$ cat config.mk
export PLATFORM = ihp-sg13g2
export DESIGN_NAME = call_ret_stack_flat
export DESIGN_NICKNAME = d
export VERILOG_FILES = /design/src/rtl/call_ret_stack_if.sv /design/src/rtl/call_ret_stack.sv /design/src/flat_wrapper.sv
export SDC_FILE = /design/constraint.sdc
export NUM_CORES = 1
export LEC_CHECK = 0
export BUFFER_PORTS_ARGS = -buffer_cell sg13g2_buf_2
export CAP_MARGIN = 20
export CELL_PAD_IN_SITES_DETAIL_PLACEMENT = 2
export CELL_PAD_IN_SITES_GLOBAL_PLACEMENT = 2
export CORE_MARGIN = 17
export CORE_UTILIZATION = 46
export DETAILED_ROUTE_END_ITERATION = 8
export PLACE_DENSITY_LB_ADDON = 0.1
export RECOVER_POWER = 50
export SYNTH_ARGS = -nofsm -noshare
export SYNTH_HDL_FRONTEND = slang
export SYNTH_SLANG_ARGS = --single-unit
$ cat constraint.sdc
create_clock -name clk -period 3.65 [get_ports clk]
set_clock_uncertainty 0.2 [all_clocks]
set_input_delay 0.365 -clock clk [delete_from_list [all_inputs] [get_ports clk]]
set_output_delay 0.365 -clock clk [all_outputs]
set_load 0.05 [all_outputs]
$ cat src/rtl/call_ret_stack_if.sv
// Request/response bundle between the program-flow sequencer and the return-address stack.
// The sequencer drives requests through master; the stack answers through slave.
interface call_ret_stack_if #(
  parameter int unsigned ADDR_W = 20,
  parameter int unsigned CNT_W  = 5
);
  logic              call_i;
  logic              ret_i;
  logic [ADDR_W-1:0] pc;
  logic [ADDR_W-1:0] call_address;
  logic              err_clr_i;
  logic [ADDR_W-1:0] new_pc;
  logic              pc_load;
  logic [ADDR_W-1:0] top_addr_o;
  logic [CNT_W-1:0]  depth_o;
  logic              full_o;
  logic              empty_o;
  logic              ovf_err_o;
  logic              unf_err_o;
  logic              ill_err_o;

  modport master (
    output call_i, ret_i, pc, call_address, err_clr_i,
    input  new_pc, pc_load, top_addr_o, depth_o, full_o, empty_o,
           ovf_err_o, unf_err_o, ill_err_o
  );

  modport slave (
    input  call_i, ret_i, pc, call_address, err_clr_i,
    output new_pc, pc_load, top_addr_o, depth_o, full_o, empty_o,
           ovf_err_o, unf_err_o, ill_err_o
  );
endinterface

$ cat src/rtl/call_ret_stack.sv
// Return-address stack: CALL pushes pc+1 and redirects to the target, RET pops and redirects back.
// new_pc/pc_load are registered and feed the PC mux one cycle after the request edge.
module call_ret_stack #(
  parameter int unsigned ADDR_W = 20,
  parameter int unsigned DEPTH  = 16,
  parameter int unsigned CNT_W  = 5
) (
  input logic             clk,
  input logic             rst_n,
  call_ret_stack_if.slave bus
);
  localparam int unsigned IDX_W = $clog2(DEPTH);
  localparam logic [CNT_W-1:0] DEPTH_C = CNT_W'(DEPTH);

  logic [ADDR_W-1:0] mem [DEPTH];
  logic [CNT_W-1:0]  depth;
  logic [ADDR_W-1:0] new_pc_q;
  logic              pc_load_q;
  logic              ovf_q;
  logic              unf_q;
  logic              ill_q;

  logic              full;
  logic              empty;
  logic              only_call;
  logic              only_ret;
  logic              do_call;
  logic              do_ret;
  logic              ovf_ev;
  logic              unf_ev;
  logic              ill_ev;
  logic [IDX_W-1:0]  wr_idx;
  logic [IDX_W-1:0]  top_idx;
  logic [ADDR_W-1:0] top_entry;
  logic [ADDR_W-1:0] ret_addr;

  always_comb begin
    full      = (depth == DEPTH_C);
    empty     = (depth == '0);
    only_call = bus.call_i & ~bus.ret_i;
    only_ret  = bus.ret_i & ~bus.call_i;
    do_call   = only_call & ~full;
    do_ret    = only_ret & ~empty;
    ovf_ev    = only_call & full;
    unf_ev    = only_ret & empty;
    ill_ev    = bus.call_i & bus.ret_i;
    // Index width drops the counter MSB: a write only happens below DEPTH, a read only above 0.
    wr_idx    = IDX_W'(depth);
    top_idx   = IDX_W'(depth - 1'b1);
    top_entry = mem[top_idx];
    ret_addr  = bus.pc + {{(ADDR_W-1){1'b0}}, 1'b1};
  end

  // Storage is intentionally not reset; only entries below depth are ever observed.
  always_ff @(posedge clk) begin
    if (do_call) begin
      mem[wr_idx] <= ret_addr;
    end
  end

  always_ff @(posedge clk or negedge rst_n) begin
    if (!rst_n) begin
      depth     <= '0;
      new_pc_q  <= '0;
      pc_load_q <= 1'b0;
      ovf_q     <= 1'b0;
      unf_q     <= 1'b0;
      ill_q     <= 1'b0;
    end else begin
      pc_load_q <= 1'b0;
      if (do_call) begin
        depth     <= depth + 1'b1;
        new_pc_q  <= bus.call_address;
        pc_load_q <= 1'b1;
      end else if (do_ret) begin
        depth     <= depth - 1'b1;
        new_pc_q  <= top_entry;
        pc_load_q <= 1'b1;
      end
      // A fresh error event wins over a coincident clear.
      ovf_q <= ovf_ev | (ovf_q & ~bus.err_clr_i);
      unf_q <= unf_ev | (unf_q & ~bus.err_clr_i);
      ill_q <= ill_ev | (ill_q & ~bus.err_clr_i);
    end
  end

  assign bus.new_pc     = new_pc_q;
  assign bus.pc_load    = pc_load_q;
  assign bus.top_addr_o = empty ? '0 : top_entry;
  assign bus.depth_o    = depth;
  assign bus.full_o     = full;
  assign bus.empty_o    = empty;
  assign bus.ovf_err_o  = ovf_q;
  assign bus.unf_err_o  = unf_q;
  assign bus.ill_err_o  = ill_q;
endmodule

$ cat src/flat_wrapper.sv
// flat-port wrapper written by rule: the top's interface ports become plain ports
module call_ret_stack_flat 
#(
  parameter int unsigned ADDR_W = 20,
  parameter int unsigned DEPTH  = 16,
  parameter int unsigned CNT_W  = 5
)
  (clk, rst_n, bus_call_i, bus_ret_i, bus_pc, bus_call_address, bus_err_clr_i, bus_new_pc, bus_pc_load, bus_top_addr_o, bus_depth_o, bus_full_o, bus_empty_o, bus_ovf_err_o, bus_unf_err_o, bus_ill_err_o);
  call_ret_stack_if #(.ADDR_W(ADDR_W), .CNT_W(CNT_W)) bus_i ();
  input logic clk;
  input logic rst_n;
  input wire logic [$bits(bus_i.call_i)-1:0] bus_call_i;
  input wire logic [$bits(bus_i.ret_i)-1:0] bus_ret_i;
  input wire logic [$bits(bus_i.pc)-1:0] bus_pc;
  input wire logic [$bits(bus_i.call_address)-1:0] bus_call_address;
  input wire logic [$bits(bus_i.err_clr_i)-1:0] bus_err_clr_i;
  output wire logic [$bits(bus_i.new_pc)-1:0] bus_new_pc;
  output wire logic [$bits(bus_i.pc_load)-1:0] bus_pc_load;
  output wire logic [$bits(bus_i.top_addr_o)-1:0] bus_top_addr_o;
  output wire logic [$bits(bus_i.depth_o)-1:0] bus_depth_o;
  output wire logic [$bits(bus_i.full_o)-1:0] bus_full_o;
  output wire logic [$bits(bus_i.empty_o)-1:0] bus_empty_o;
  output wire logic [$bits(bus_i.ovf_err_o)-1:0] bus_ovf_err_o;
  output wire logic [$bits(bus_i.unf_err_o)-1:0] bus_unf_err_o;
  output wire logic [$bits(bus_i.ill_err_o)-1:0] bus_ill_err_o;
  assign bus_i.call_i = bus_call_i;
  assign bus_i.ret_i = bus_ret_i;
  assign bus_i.pc = bus_pc;
  assign bus_i.call_address = bus_call_address;
  assign bus_i.err_clr_i = bus_err_clr_i;
  assign bus_new_pc = bus_i.new_pc;
  assign bus_pc_load = bus_i.pc_load;
  assign bus_top_addr_o = bus_i.top_addr_o;
  assign bus_depth_o = bus_i.depth_o;
  assign bus_full_o = bus_i.full_o;
  assign bus_empty_o = bus_i.empty_o;
  assign bus_ovf_err_o = bus_i.ovf_err_o;
  assign bus_unf_err_o = bus_i.unf_err_o;
  assign bus_ill_err_o = bus_i.ill_err_o;
  call_ret_stack #(.ADDR_W(ADDR_W), .DEPTH(DEPTH), .CNT_W(CNT_W)) u_core (.clk(clk), .rst_n(rst_n), .bus(bus_i));
endmodule
# Yosys cells after proc, flatten, opt, wreduce, memory -nomap -nowiden

Memory sizes are Yosys's and may differ from the RTL's.
Index checks and enable logic that the tools add are counted.

Register bits after elaboration: 29
Bits in writable memories: 320
Input bits: 45
Output and inout port bits: 51
Word-level logic and storage cells: 40
Memories kept: 1

Memories:

| name       | words | bits a word | rd ports | clocked after Yosys merged registers in | wr ports | RTL line             | source |
|---|---|---|---|---|---|---|---|
| u_core.mem | 16    | 20          | 1        | 0                                       | 1        | call_ret_stack.sv:15 | `logic [ADDR_W-1:0] mem [DEPTH];` |

Add/sub/neg operators: 3
Equal/unequal tests: 1
Mux-type cells: 9
Bitwise operators: 18
Reductions and logical operators: 2

Operators by type and width:

| kind                                             | number |
|---|---|
| two-way mux 20 bit                               | 3 |
| adder 20 x 1 -> 20 bit, second input constant    | 1 |
| bitwise AND 1 bit                                | 10 |
| two-way mux 5 bit                                | 2 |
| adder 5 x 1 -> 5 bit, second input constant      | 1 |
| equality test 5 bit, second input constant       | 1 |
| logical NOT 5 bit                                | 1 |
| inverter 1 bit                                   | 5 |
| subtractor 5 x 1 -> 5 bit, second input constant | 1 |
| two-way mux 1 bit                                | 4 |
| bitwise OR 1 bit                                 | 3 |
| nonzero test 2 bit                               | 1 |

# Depth between registers and ports, before layout

Gate-level depths: netlist of the first run.

Word-level depth: 5
Depth in mapped cells: 9
Mapped depth without buffers: 6

# Worst setup path before layout of the first run

OpenSTA, ideal clock, no wires.

Path type: register to output
Start point: register u_core.depth[1], in the netlist u_core.bus.depth_o[1]
End point: output port bus_top_addr_o[17]
Arrival: 1.927 ns
Data required time: 3.085 ns
Path slack: 1.158 ns
Cell stages (with the launch flop): 9
Buffers on the path: 4
Path through: dfrbpq_1 buf_4 buf_4 buf_4 buf_2 mux2_1 o21ai_1 nor2_1 nor4_1

Longest elaborated chain between the ends: 3
Elaborated cells on any way between the ends: 4
Those cells by class: add/sub (1); mux (1); reduce/logical (1); memory (1)

RTL lines:

| what                      | RTL line             | source |
|---|---|---|
| start: declaration        | call_ret_stack.sv:16 | `logic [CNT_W-1:0] depth;` |
| start signal: assignment  | call_ret_stack.sv:72 | `depth <= depth + 1'b1;` |
| start signal: assignment  | call_ret_stack.sv:76 | `depth <= depth - 1'b1;` |
| subtractor 5 x 1 -> 5 bit | call_ret_stack.sv:49 | `top_idx = IDX_W'(depth - 1'b1);` |
| memory read (16 x 20 bit) | n/a                  |  |
| two-way mux 20 bit *      | call_ret_stack.sv:89 | `assign bus.top_addr_o = empty ? '0 : top_entry;` |
| end: declaration          | flat_wrapper.sv:19   | `output wire logic [$bits(bus_i.top_addr_o)-1:0] bus_top_addr_o;` |

Every way passes the cells marked *; elsewhere a longest branch is shown, timed or not.

# Worst setup path in the final report of the first run

Start point: register u_core.depth[0], in the netlist u_core.bus.depth_o[0]
End point: output port bus_top_addr_o[0]

Same word-level chain as after synthesis.

==> impl_summary.md, run 1 <==
Synth
The cell count after synthesis is 1,567. Of the total synthesized cell area, the portion taken by XOR and XNOR cells is 0.0119. In the post-synthesis netlist, the cell with the most instances is dfrbpq_1. The area fraction in compound gates after synthesis was 0.126.

The most used flip-flop cell after synthesis is dfrbpq_1. The flip-flop and latch count after synthesis is 349. The share of synthesized area in the top cell type comes to 0.562. The area of the mapped netlist is 30,400 um^2. The fraction of the yosys area taken by sequential cells is 0.562. The fraction of synthesized area in multiplexers is 0.104. A synthesized cell averages 19.4 um^2. After synthesis, the cell types taking the most area are dfrbpq_1 56%, mux4_1 9.3%, a21oi_1 5.5%. After synthesis, the most frequently instantiated cells are 349 x dfrbpq_1, 197 x nand2_1, 185 x a21oi_1.

After synthesis, the largest family of logic cells by area is simple AND/OR/NAND/NOR gates. The count of different cell masters after synthesis is 37. The Yosys warning count is 1. dfrbpq_1 takes more of the synthesized area than any other cell. Of the total synthesized cell area, the portion taken by AND, OR, NAND and NOR gates is 0.150.

Global route
The via count of the first global-routing pass is 14,200. For this run the aggregate overflow at the end of global routing stands at 0. For this run, global-route usage on Metal2 was measured as 0.262. Entering global routing, the biggest net connects 9 pins.

The layer flagged by global routing as most heavily used is Metal2. For this run, global-route usage on Metal3 was measured as 0.178. The first global-routing pass estimated 107,000 um of wire. The initial antenna violation count is 0.

In the global route stage, overall resource usage came out at 0.108. The Metal4 capacity usage during global routing is 0.000252.

Routing
The wire length after detailed routing is 70,100 um. The detail-routed via count per cell is 5.99. Once detail routing completed, the nets flagged for antenna violations numbered 0. Dividing the detail-routed wire length by the instance count gives 33.4 um. After detailed routing, the wire length on Metal2 is 37,500 um. The via count is 12,600. In the detailed route, the total length drawn on Metal4 is 481 um. The initial detailed-routing violation count is 449. After detailed routing, the number of remaining DRC violations is 0. The routed design uses 32,100 um of Metal3 wire.

The number of detailed-route iterations in the first pass is 4.

Timing
Setup repair after global routing left no endpoint under its margin. The number of hold-slack violations in the final timing report was 0. The count of pins over their slew limit is 0. The final count of negative-setup-slack endpoints is 0.

The routed design could run at a clock period as short as 3170 ps. The setup total negative slack is 0 ps. The max-fanout violation count is 0. The max-slew headroom at the worst pin is 0.672.

Timing would allow up to 315 MHz. The share of the clock period used by the worst path after layout is 0.870. The measured slew at the worst slew-check pin is 821 ps.

Die
In this run the vertical extent of the chip is 291 um. The floorplan has 67 rows. The die footprint is 84,700 um^2. The core region is 65,000 um^2.

In this run the horizontal extent of the chip is 291 um. The initial core utilization is 0.468. The design received a total of 0 well taps at floorplan.

The number of top-level design ports is 96.

Placed design
The HPWL after detailed placement is 54,000 um. The congestion estimate from routability-driven global placement came to 0.472. Port buffering added 95 buffers.

Worst setup path
The worst register-to-register path has a setup slack of 1180 ps. STA classifies the critical path startpoint as a flip-flop. The combined buffer and inverter count along the critical path is 6. At the worst endpoint, the required time is 3080 ps. The worst stage delay on the critical path is 390 ps.

Along the worst path, the maximum fanout reaches 8. The cell type with the highest occurrence count on the critical path is buf_1. The critical path goes through buf_1 > buf_1 > buf_1 > buf_1 > inv_1 > and3_1 > nor4_1 > mux2_1 > and2_1 > buf_2. On the critical path the largest part of the delay comes from buffers and inverters. On the critical path, the stage with the largest delay is an instance of buf_1. The critical path is of the reg -> out type.

Data arrives at the worst endpoint at 2610 ps. The worst setup path is captured at an output pin.

Run status
The flow ran to the end, and the final reports show no timing, DRC or antenna violations.

Final layout
The number of nets in the layout is 2,143. The number of antenna repair diodes is 0. The post-route core utilization is 0.557.

Of the cells placed in the final design, the portion with a size suffix greater than 1 is 0.0738. The area growth from synthesis to layout is 19.1%.

Clock network
The number of buffers inserted by post-CTS setup repair is 0. TritonCTS built the clock tree. CTS saw 349 sinks.

The clock reaches the later pin of the worst-skew pair after 330 ps. The maximum count of clock buffers along a single path is 3. The number of H-tree levels is 3. The TritonCTS buffer count is 53. The cell at the root of the clock tree is buf_8. The clock transition at the registers of the reported paths is 30 ps.

Run
Max-cap violations in this run came to 0.

Power and ir drop
The proportion of total power due to net switching is 0.295. Of the total power, combinational logic draws 0.329. The leakage power is 1980 nW. The total power density per cell area is 473 nW/um^2.

Of the total power, registers draw 0.481. The share of total power dissipated in the clock network is 0.189. The largest voltage drop on the vdd net is 6.10 mV. The internal portion of total power is 0.0121 W.

The analysis attributes to net switching a power of 0.00506 W.

Min path
The tightest min-delay check is of the in -> reg type.
## cells by family after synthesis
kind of cell,Yosys count
compound gates,391
xor+xnor,25
buf+inv,161
flops,349
mux,93
other cells,1
simple gates,547
## flip-flops by register name (all words and copies together) (netlist names)
signal	flops
u_core.mem	320
u_core.bus.new_pc	20
u_core.bus.depth_o	5
u_core.bus.ill_err_o	1
u_core.bus.ovf_err_o	1
u_core.bus.pc_load	1
u_core.bus.unf_err_o	1
## layout by cell type (no fill, tap or decap), types with 7 or more instances in the layout
| cell | netlist | routed |
|---|---|---|
| dfrbpq_1 | 349 | 349 |
| tiehi | 1 | 320 |
| buf_1 | 83 | 228 |
| nand2_1 | 197 | 197 |
| a21oi_1 | 185 | 185 |
| nor2_1 | 183 | 183 |
| o21ai_1 | 152 | 152 |
| mux4_1 | 74 | 74 |
| buf_2 | 48 | 66 |
| buf_16 | 0 | 48 |
| nand2b_1 | 38 | 38 |
| and3_1 | 35 | 35 |
| and2_1 | 29 | 29 |
| a21oi_2 | 27 | 27 |
| nand4_1 | 23 | 23 |
| a221oi_1 | 20 | 20 |
| mux2_1 | 19 | 19 |
| xnor2_1 | 13 | 13 |
| inv_1 | 12 | 12 |
| xor2_1 | 12 | 12 |
| dlygate4sd3_1 | 0 | 12 |
| nand3_1 | 10 | 10 |
| buf_8 | 4 | 10 |
| nor2b_1 | 7 | 7 |
## path summary, 6_finish.rpt
| path | to | start | depth (start not counted) |
|---|---|---|---|
| max in group asynchronous | u_core.bus.depth_o[1] | rst_n | 3 |
| min in group asynchronous | u_core.bus.new_pc[13] | rst_n | 2 |
| max reg2reg | u_core.bus.new_pc[3] | u_core.bus.depth_o[0] | 8 |
| min reg2reg | u_core.mem[2][17] | u_core.mem[2][17] | 2 |
| min | u_core.bus.new_pc[13] | bus_call_address[13] | 3 |
| max | bus_top_addr_o[0] | u_core.bus.depth_o[0] | 10 |
## power groups by stage
stage	Sequential [W]	Combinational (W)	Clock (W)
6_report	0.00825	0.00564	0.00324
5_1_grt	0.00839	0.00614	0.00340
4_1_cts	0.00827	0.00570	0.00327
3_5_place_dp	0.00829	0.00564	0
3_3_place_gp	0.00824	0.00543	0
2_1_floorplan	0.00822	0.00391	0
## through the flow
step / hold WS (ps) / instances / setup WS (ps) / cell area (um^2) / power, W
floorplan: 62.2 / 1886 / 1160 / 32700 / 0.0121
global placement: 70.5 / 2031 / 911 / 33700 / 0.0137
detailed placement: 76.4 / 2031 / 871 / 33700 / 0.0139
CTS: 1.28 / 2097 / 490 / 36200 / 0.0172
global route: 2.64 / 2101 / 232 / 36200 / 0.0179
finish: 35.5 / 2101 / 476 / 36200 / 0.0171
## timing repair
item	4_1_cts	5_1_grt
hold buffers	8	4
resized for setup	0	0
hold endpoints to repair	8	4
## layout make-up
cell class	instances	area, um^2
Sequential cell	349	17100
Tie cell	320	2320
Multi-Input combinational cell	1056	11900
Clock buffer	58	2410
Inverter	12	65.3
Fill cell	3810	28800
Timing Repair Buffer	306	2450
## worst reg2reg max path, stage by stage, from the launching register on
cell      delay, ps
dfrbpq_1        250
buf_1           230
buf_1           230
buf_1           340
buf_1           390
mux4_1          330
a21oi_1         140
nand2b_1        120
nand4_1         110
## routing by layer
layer,vias up,share of wire
Metal1,6573,-
Metal5,-,0
Metal3,80,0.46
Metal2,5939,0.54
Metal4,0,0.0069
Power figures use the tool's default switching activity.
==> inputs of run 2 (changes only) <==
--- a/config.mk
+++ b/config.mk
@@ -5,13 +5,14 @@
 export SDC_FILE = /design/constraint.sdc
 export NUM_CORES = 1
 export LEC_CHECK = 0
-export BUFFER_PORTS_ARGS = -buffer_cell sg13g2_buf_2
+export BUFFER_PORTS_ARGS = -buffer_cell sg13g2_buf_4
 export CAP_MARGIN = 20
 export CELL_PAD_IN_SITES_DETAIL_PLACEMENT = 2
 export CELL_PAD_IN_SITES_GLOBAL_PLACEMENT = 2
 export CORE_MARGIN = 17
 export CORE_UTILIZATION = 46
 export DETAILED_ROUTE_END_ITERATION = 8
+export GPL_TIMING_DRIVEN = 0
 export PLACE_DENSITY_LB_ADDON = 0.1
 export RECOVER_POWER = 50
 export SYNTH_ARGS = -nofsm -noshare
==> impl_summary.md, run 2 (synthesized netlist as in run 1, its figures left out) <==
Die
The placeable core region was 65,000 um^2 (unchanged). The cell row count is 67 (unchanged). The chip width was 291 um (unchanged). The die footprint is 84,700 um^2 (unchanged). The total number of tap cells is 0 (unchanged).

The y dimension of the die is 291 um (unchanged). The initial core utilization is 0.468 (unchanged). The number of top-level design ports is 96 (unchanged).

Min path
The path class of the tightest hold or removal check is in -> reg. The start point of the worst min-delay path is bus_call_address[6].

Timing
Setup repair after global routing left no endpoint under its margin. The maximum frequency from static timing analysis is 287 MHz (-9.0%). The share of the clock period used by the worst path after layout is 0.955 (+0.0857).

The measured slew at the worst slew-check pin is 635 ps (-186 ps). The max-fanout violation count came to 0 (unchanged). The final critical delay including setup and external delays came to 3490 ps (+313 ps).

The number of hold-slack violations in the final timing report came to 0 (unchanged). The max-slew headroom at the worst pin is 0.747 (+0.0743). The setup total negative slack is 0 ps (unchanged).

The final count of negative-setup-slack endpoints is 0 (unchanged). The worst-case hold slack was 35.4 ps (-0.0996 ps). The count of pins over their slew limit is 0 (unchanged).

Run status
The flow ran to the end, and the final reports show no timing, DRC or antenna violations.

Worst setup path
The internal reg-to-reg setup slack is 510 ps (-670 ps). The required time at the endpoint of the critical path is 3080 ps (about the same). The class of the most critical setup path is reg -> out. In this run the critical register-to-register path is launched from u_core.bus.depth_o[0]. The critical path arrival is 2920 ps (+310 ps). The worst setup path is captured at an output pin.

The element type at the critical path start is a flip-flop. The maximum fanout along the worst path came to 8 (unchanged). The start point of the critical path is u_core.bus.depth_o[0].

Routing
The initial detailed-routing violation count is 841 (+87%). The detail-routed via count per cell is 6.45 (+7.7%). The number of remaining DRC errors came to 0 (unchanged).

The number of detailed-route iterations in the first pass is 5 (+1). The wire length after detailed routing is 92,900 um (+32%). The number of antenna-violating nets in the routed design came to 0 (unchanged).

The via count was 14,100 (+12%). The routed length per instance came to 42.6 um (+28%).

Clock network
The TritonCTS buffer count is 53 (unchanged). The number of buffers inserted by post-CTS setup repair is 0 (unchanged). The insertion delay to the later sink of the worst-skew pair is 350 ps (+20 ps). The number of H-tree levels came to 3 (unchanged). The cell at the root of the clock tree is buf_8. TritonCTS built the clock tree. The maximum count of clock buffers along a single path is 3 (unchanged). The clock transition at the registers of the reported paths was 30 ps (about the same). The number of clock sinks is 349 (unchanged).

Final layout
The number of nets in the layout is 2,220 (+3.6%). The library cells used most frequently in the layout, excluding fill and tap cells, are 349 x dfrbpq_1, 320 x tiehi, 263 x buf_1. The library cell used most frequently in the layout, excluding fill and tap cells, is dfrbpq_1. The number of flip-flops under the largest register name is 320 (unchanged).

Compared with the post-synthesis result, the final layout area differs by 22.5%. u_core.mem holds more flip-flops than any other register. The count of fill cells added during filler insertion is 3,778 (-0.84%). The fraction of final layout cells sized beyond drive strength 1 is 0.0946 (+0.0208). The number of antenna repair diodes is 0 (unchanged). The post-route core utilization is 0.573 (+0.0160).

Run
The count of max-cap constraint violations is 0 (unchanged).

Global route
The initial antenna violation count was 0 (unchanged). The Metal4 capacity usage during global routing is 0.00836 (+0.00811). The global-route total usage across every layer is 0.143 (+0.0348). The global routing stage identified its most utilized layer as Metal2. The via count of the first global-routing pass is 15,000 (+5.2%). The overall overflow remaining after global route is 0 (unchanged).

The wire length of the first global-routing pass is 133,000 um (+24%). The largest net degree at the start of global routing was 9 (unchanged). The Metal3 demand-to-capacity share in global routing was 0.228 (+0.0501). The routing usage on Metal2 is 0.347 (+0.0855).

Placed design
The final estimated routing congestion in global placement is 0.474 (+0.49%). The half-perimeter wire length after placement was 73,400 um (+36%). The number of I/O port buffers is 94 (-1.1%).

Power and ir drop
The largest voltage drop on the vdd net is 10.0 mV (+65%). The leakage power is 1930 nW (-2.6%). The total power density per cell area is 482 nW/um^2 (+1.8%).
run 2: cell count changes in the layout (fill, tap and decap cells not counted), sizes merged:
cell,previous run,this run
dlygate4sd3,12,2
dlygate4sd2,0,3
buf,352,436
run 2: layer usage:
metal,wire (um),vias up
Metal1,-,6746
Metal2,47400,6937
Metal3,42000,368
Metal4,3510,4
Metal5,10,-
run 2: what timing repair did:
| action | 4_1_cts | 5_1_grt |
|---|---|---|
| hold endpoints to repair | 0 | 2 |
| gates resized for setup | 2 | 2 |
| hold buffers | 0 | 2 |
| setup endpoints to repair | 7 | 8 |
run 2: report_power, final:
group          switching, W  internal (W)  total, W
registers          0.000641       0.00759   0.00823
clock network       0.00120       0.00210   0.00330
logic               0.00377       0.00264   0.00641
total               0.00561        0.0123    0.0179
run 2: critical path: stages (launching register included):
cell and delay [ps]:
dfrbpq_1 240, buf_4 140, buf_1 240, buf_4 200, buf_2 280, buf_1 260
buf_1 390, mux4_1 230, mux2_1 180, a22oi_1 80, o21ai_1 150, buf_4 170
run 2: through the flow:
step	cells	instance area, um^2	setup WS (ps)	total power (W)
floorplan	1886	32700	1160	0.0121
global placement	1980	34100	1060	0.0141
detailed placement	2118	35100	305	0.0146
CTS	2176	37500	5.11	0.0180
global route	2178	37200	26.5	0.0186
finish	2178	37200	163	0.0179
run 2: cell type report:
cell class | instances | area, um^2 | area share
plain buffers | 149 | 1280 | 0.0344
clock buffers | 58 | 2410 | 0.0648
multi-input cells | 1056 | 11900 | 0.319
repair buffers | 234 | 2190 | 0.0587
tie cells | 320 | 2320 | 0.0624
flip-flops and latches | 349 | 17100 | 0.459
inverters | 12 | 65.3 | 0.00175
run 2: final timing paths:
check                                        endpoint  depth (start not counted)
max in group asynchronous       u_core.bus.depth_o[4]                          4
worst max register to register     u_core.mem[12][13]                         12
worst min-delay path             u_core.bus.new_pc[6]                          3
min in group asynchronous        u_core.bus.new_pc[9]                          2
worst min register to register      u_core.mem[8][17]                          2
worst max-delay path               bus_top_addr_o[19]                         11
==> inputs of run 3 (changes only) <==
--- a/config.mk
+++ b/config.mk
@@ -10,7 +10,7 @@
 export CELL_PAD_IN_SITES_DETAIL_PLACEMENT = 2
 export CELL_PAD_IN_SITES_GLOBAL_PLACEMENT = 2
 export CORE_MARGIN = 17
-export CORE_UTILIZATION = 46
+export CORE_UTILIZATION = 39
 export DETAILED_ROUTE_END_ITERATION = 8
 export GPL_TIMING_DRIVEN = 0
 export PLACE_DENSITY_LB_ADDON = 0.1
==> constraint.sdc (replaced) <==
create_clock -name clk -period 2.9 [get_ports clk]
set_clock_uncertainty 0.2 [all_clocks]
set_input_delay 0.29 -clock clk [delete_from_list [all_inputs] [get_ports clk]]
set_output_delay 0.29 -clock clk [all_outputs]
set_load 0.05 [all_outputs]
==> impl_summary.md, run 3 (synthesized netlist as in run 1, its figures left out) <==
Worst setup path
The depth of the worst register-to-register path is 10 (-2). The beginning of the worst register-to-register path is u_core.bus.depth_o[3]. The element type at the critical path start is a flip-flop.

The slowest stage of the critical path belongs to the cell buf_2. The required time at the endpoint of the critical path is 2410 ps (-670 ps). The worst stage delay on the critical path came to 250 ps (-140 ps). The most numerous cell type found on the critical path is buf_4.

The critical path capture point type is an output pin. The class of the most critical setup path is reg -> out. The critical path goes through buf_4 > buf_4 > buf_2 > buf_4 > buf_8 > buf_1 > buf_2 > mux4_1 > a21oi_1 > a221oi_1 > buf_4. The terminus of the critical flop-to-flop path is u_core.mem[13][18].

The maximum fanout along the worst path is 8 (unchanged). The critical path arrival was 2230 ps (-690 ps). The internal reg-to-reg setup slack was 210 ps (-300 ps).

Final layout
The count of fill cells added during filler insertion was 4,737 (+25%). The number of flip-flops under the largest register name is 320 (unchanged). The count of placed standard cells in the final layout, fillers left out is 2,202 (+1.1%). The number of antenna repair diodes is 0 (unchanged). The fraction of final layout cells sized beyond drive strength 1 came to 0.109 (+0.0144). The area growth from synthesis to layout is 24.9%. Counting flops per register, the top entry is u_core.mem.

In the layout the commonest cells are 349 x dfrbpq_1, 320 x tiehi, 244 x buf_1. The most common library cell in the layout ignoring fill and taps is dfrbpq_1. The number of nets in the layout came to 2,244 (+1.1%).

Routing
The number of antenna-violating nets in the routed design is 0 (unchanged). The initial detailed-routing violation count is 607 (-28%). The routed length per instance came to 41.2 um (-3.3%). The via count is 13,700 (-2.3%). The wire length after detailed routing is 90,800 um (-2.3%). The number of remaining DRC errors was 0 (unchanged). The number of detailed-route iterations in the first pass is 4 (-1). The detail-routed via count per cell is 6.23 (-3.4%).

Clock network
The insertion delay to the later sink of the worst-skew pair is 280 ps (-70 ps). The clock tree from TritonCTS is built. The TritonCTS buffer count is 53 (unchanged).

The maximum count of clock buffers along a single path is 3 (unchanged). The number of clock sinks is 349 (unchanged). The clock transition at the registers of the reported paths is 30 ps (about the same).

The number of H-tree levels was 3 (unchanged). The cell at the root of the clock tree is buf_16.

Placed design
The half-perimeter wire length after placement is 73,300 um (-0.15%). The final estimated routing congestion in global placement is 0.470 (-0.78%). The number of I/O port buffers is 94 (unchanged). The cell count after placement came to 2,117 (-0.047%). The post-place setup slack is -410 ps (-715 ps).

Global route
The via count of the first global-routing pass is 15,000 (+0.033%). The initial antenna violation count was 0 (unchanged). The largest net degree at the start of global routing is 9 (unchanged). The global-route total usage across every layer was 0.121 (-0.0221).

The wire length of the first global-routing pass is 130,000 um (-2.2%). The overall overflow remaining after global route is 0 (unchanged).

Timing
The number of hold-slack violations in the final timing report was 0 (unchanged). The share of the clock period used by the worst path after layout is 0.938. The measured slew at the worst slew-check pin came to 648 ps (+12.9 ps).

The count of pins over their slew limit is 0 (unchanged). Setup repair after global routing left no endpoint under its margin. The max-slew headroom at the worst pin is 0.742 (-0.00516). The post-layout worst setup margin came to 181 ps (+17.5 ps). Static timing analysis puts the maximum clock frequency at 368 MHz. The setup total negative slack was 0 ps (unchanged).

The max-fanout violation count is 0 (unchanged). The final count of negative-setup-slack endpoints is 0 (unchanged). For the finished layout, the period the worst path requires is 2720 ps.

Run
The count of max-cap constraint violations was 0 (unchanged).

Power and ir drop
The power share of the sequential group is 0.452 (-0.007). The fraction of power consumed by the clock network is 0.193 (+0.009). The combinational share of power was 0.356 (about the same). The proportion of total power due to net switching is 0.305 (-0.00805). The largest voltage drop on the vdd net was 7.60 mV (-24%).

The leakage power came to 2630 nW (+36%). The internal portion of total power is 0.0159 W (+29%). The net switching power figure came to 0.00696 W (+24%).

The total power density per cell area is 602 nW/um^2 (+25%).

Min path
The kind of path behind the tightest hold check is in -> reg. The destination of the worst hold path is u_core.bus.new_pc[19]. The worst hold path cell count came to 3 (unchanged). The startpoint identified for the worst hold timing path is bus_call_address[19].

Die
The total number of tap cells was 0 (unchanged). The cell row count came to 73 (+9.0%). The die footprint is 98,100 um^2 (+16%). The placeable core region is 77,000 um^2 (+18%).

The initial core utilization is 0.395 (-0.0724). The chip width is 313 um (+7.6%). The number of top-level design ports came to 96 (unchanged).

The y dimension of the die was 313 um (+7.6%).

Run status
The run finished with clean final reports.
==> run 3: changes by cell type in the layout (fill, tap and decap cells not counted), sizes merged <==
cell / change
dlygate4sd3: +17
buf: +8
dlygate4sd2: -1
==> run 3: per-stage QoR <==
step | hold slack, ps | total power [W] | instance area, um^2 | utilization
after floorplan | 62.2 | 0.0153 | 32700 | -
after global placement | 71.7 | 0.0179 | 34100 | 0.443
after detailed placement | 79.0 | 0.0184 | 35100 | 0.456
after CTS | 1.45 | 0.0229 | 38100 | 0.495
after global routing | 16.0 | 0.0239 | 38000 | 0.493
final | 46.2 | 0.0229 | 38000 | 0.493
==> run 3: power groups by stage <==
stage / combinational [W] / sequential [W] / clock [W]
6_report: 0.00813 / 0.0103 / 0.00441
2_1_floorplan: 0.00492 / 0.0103 / 0
3_3_place_gp: 0.00757 / 0.0103 / 0
5_1_grt: 0.00880 / 0.0105 / 0.00459
3_5_place_dp: 0.00804 / 0.0104 / 0
4_1_cts: 0.00818 / 0.0103 / 0.00441
==> run 3: how the worst max path moves through the flow <==
stage | from | endpoint | slack, ps
2_1_floorplan | u_core.bus.depth_o[1] | bus_top_addr_o[17] | 480
3_3_place_gp | u_core.bus.depth_o[0] | bus_top_addr_o[0] | 340
3_5_place_dp | u_core.bus.depth_o[0] | u_core.mem[12][18] | -410
4_1_cts | u_core.bus.depth_o[0] | bus_top_addr_o[0] | 5
5_1_grt | u_core.bus.depth_o[2] | bus_top_addr_o[9] | 10
6_report | u_core.bus.depth_o[1] | bus_top_addr_o[3] | 180
==> run 3: worst max-delay path: cells and delay by family, from the launching register on <==
family,cells,cell delay [ps]
AO/OA/AOI/OAI,2,330
buffers and inverters,8,1280
flip-flops,1,190
multiplexers,1,140
==> run 3: what timing repair did <==
action                                  4_1_cts  5_1_grt
setup buffers                                 2        6
hold endpoints to repair                     19        0
pin swaps                                     1        6
hold buffers                                 19        0
resized for setup                            32       14
endpoints found under the setup margin       70       18
==> run 3: metal layers <==
metal   global-route usage  wire length, um
Metal5                   0                0
Metal3               0.205            42900
Metal2               0.284            46400
Metal4             0.00117             1470
==> run 3: final cells by class <==
type | count | area, um^2 | share of cell area
Sequential cell | 349 | 17100 | 0.450
Multi-Input combinational cell | 1056 | 11900 | 0.314
Timing Repair Buffer | 258 | 2650 | 0.0697
Clock buffer | 58 | 2610 | 0.0687
Tie cell | 320 | 2320 | 0.0612
Buffer | 149 | 1290 | 0.0341
Inverter | 12 | 65.3 | 0.00172
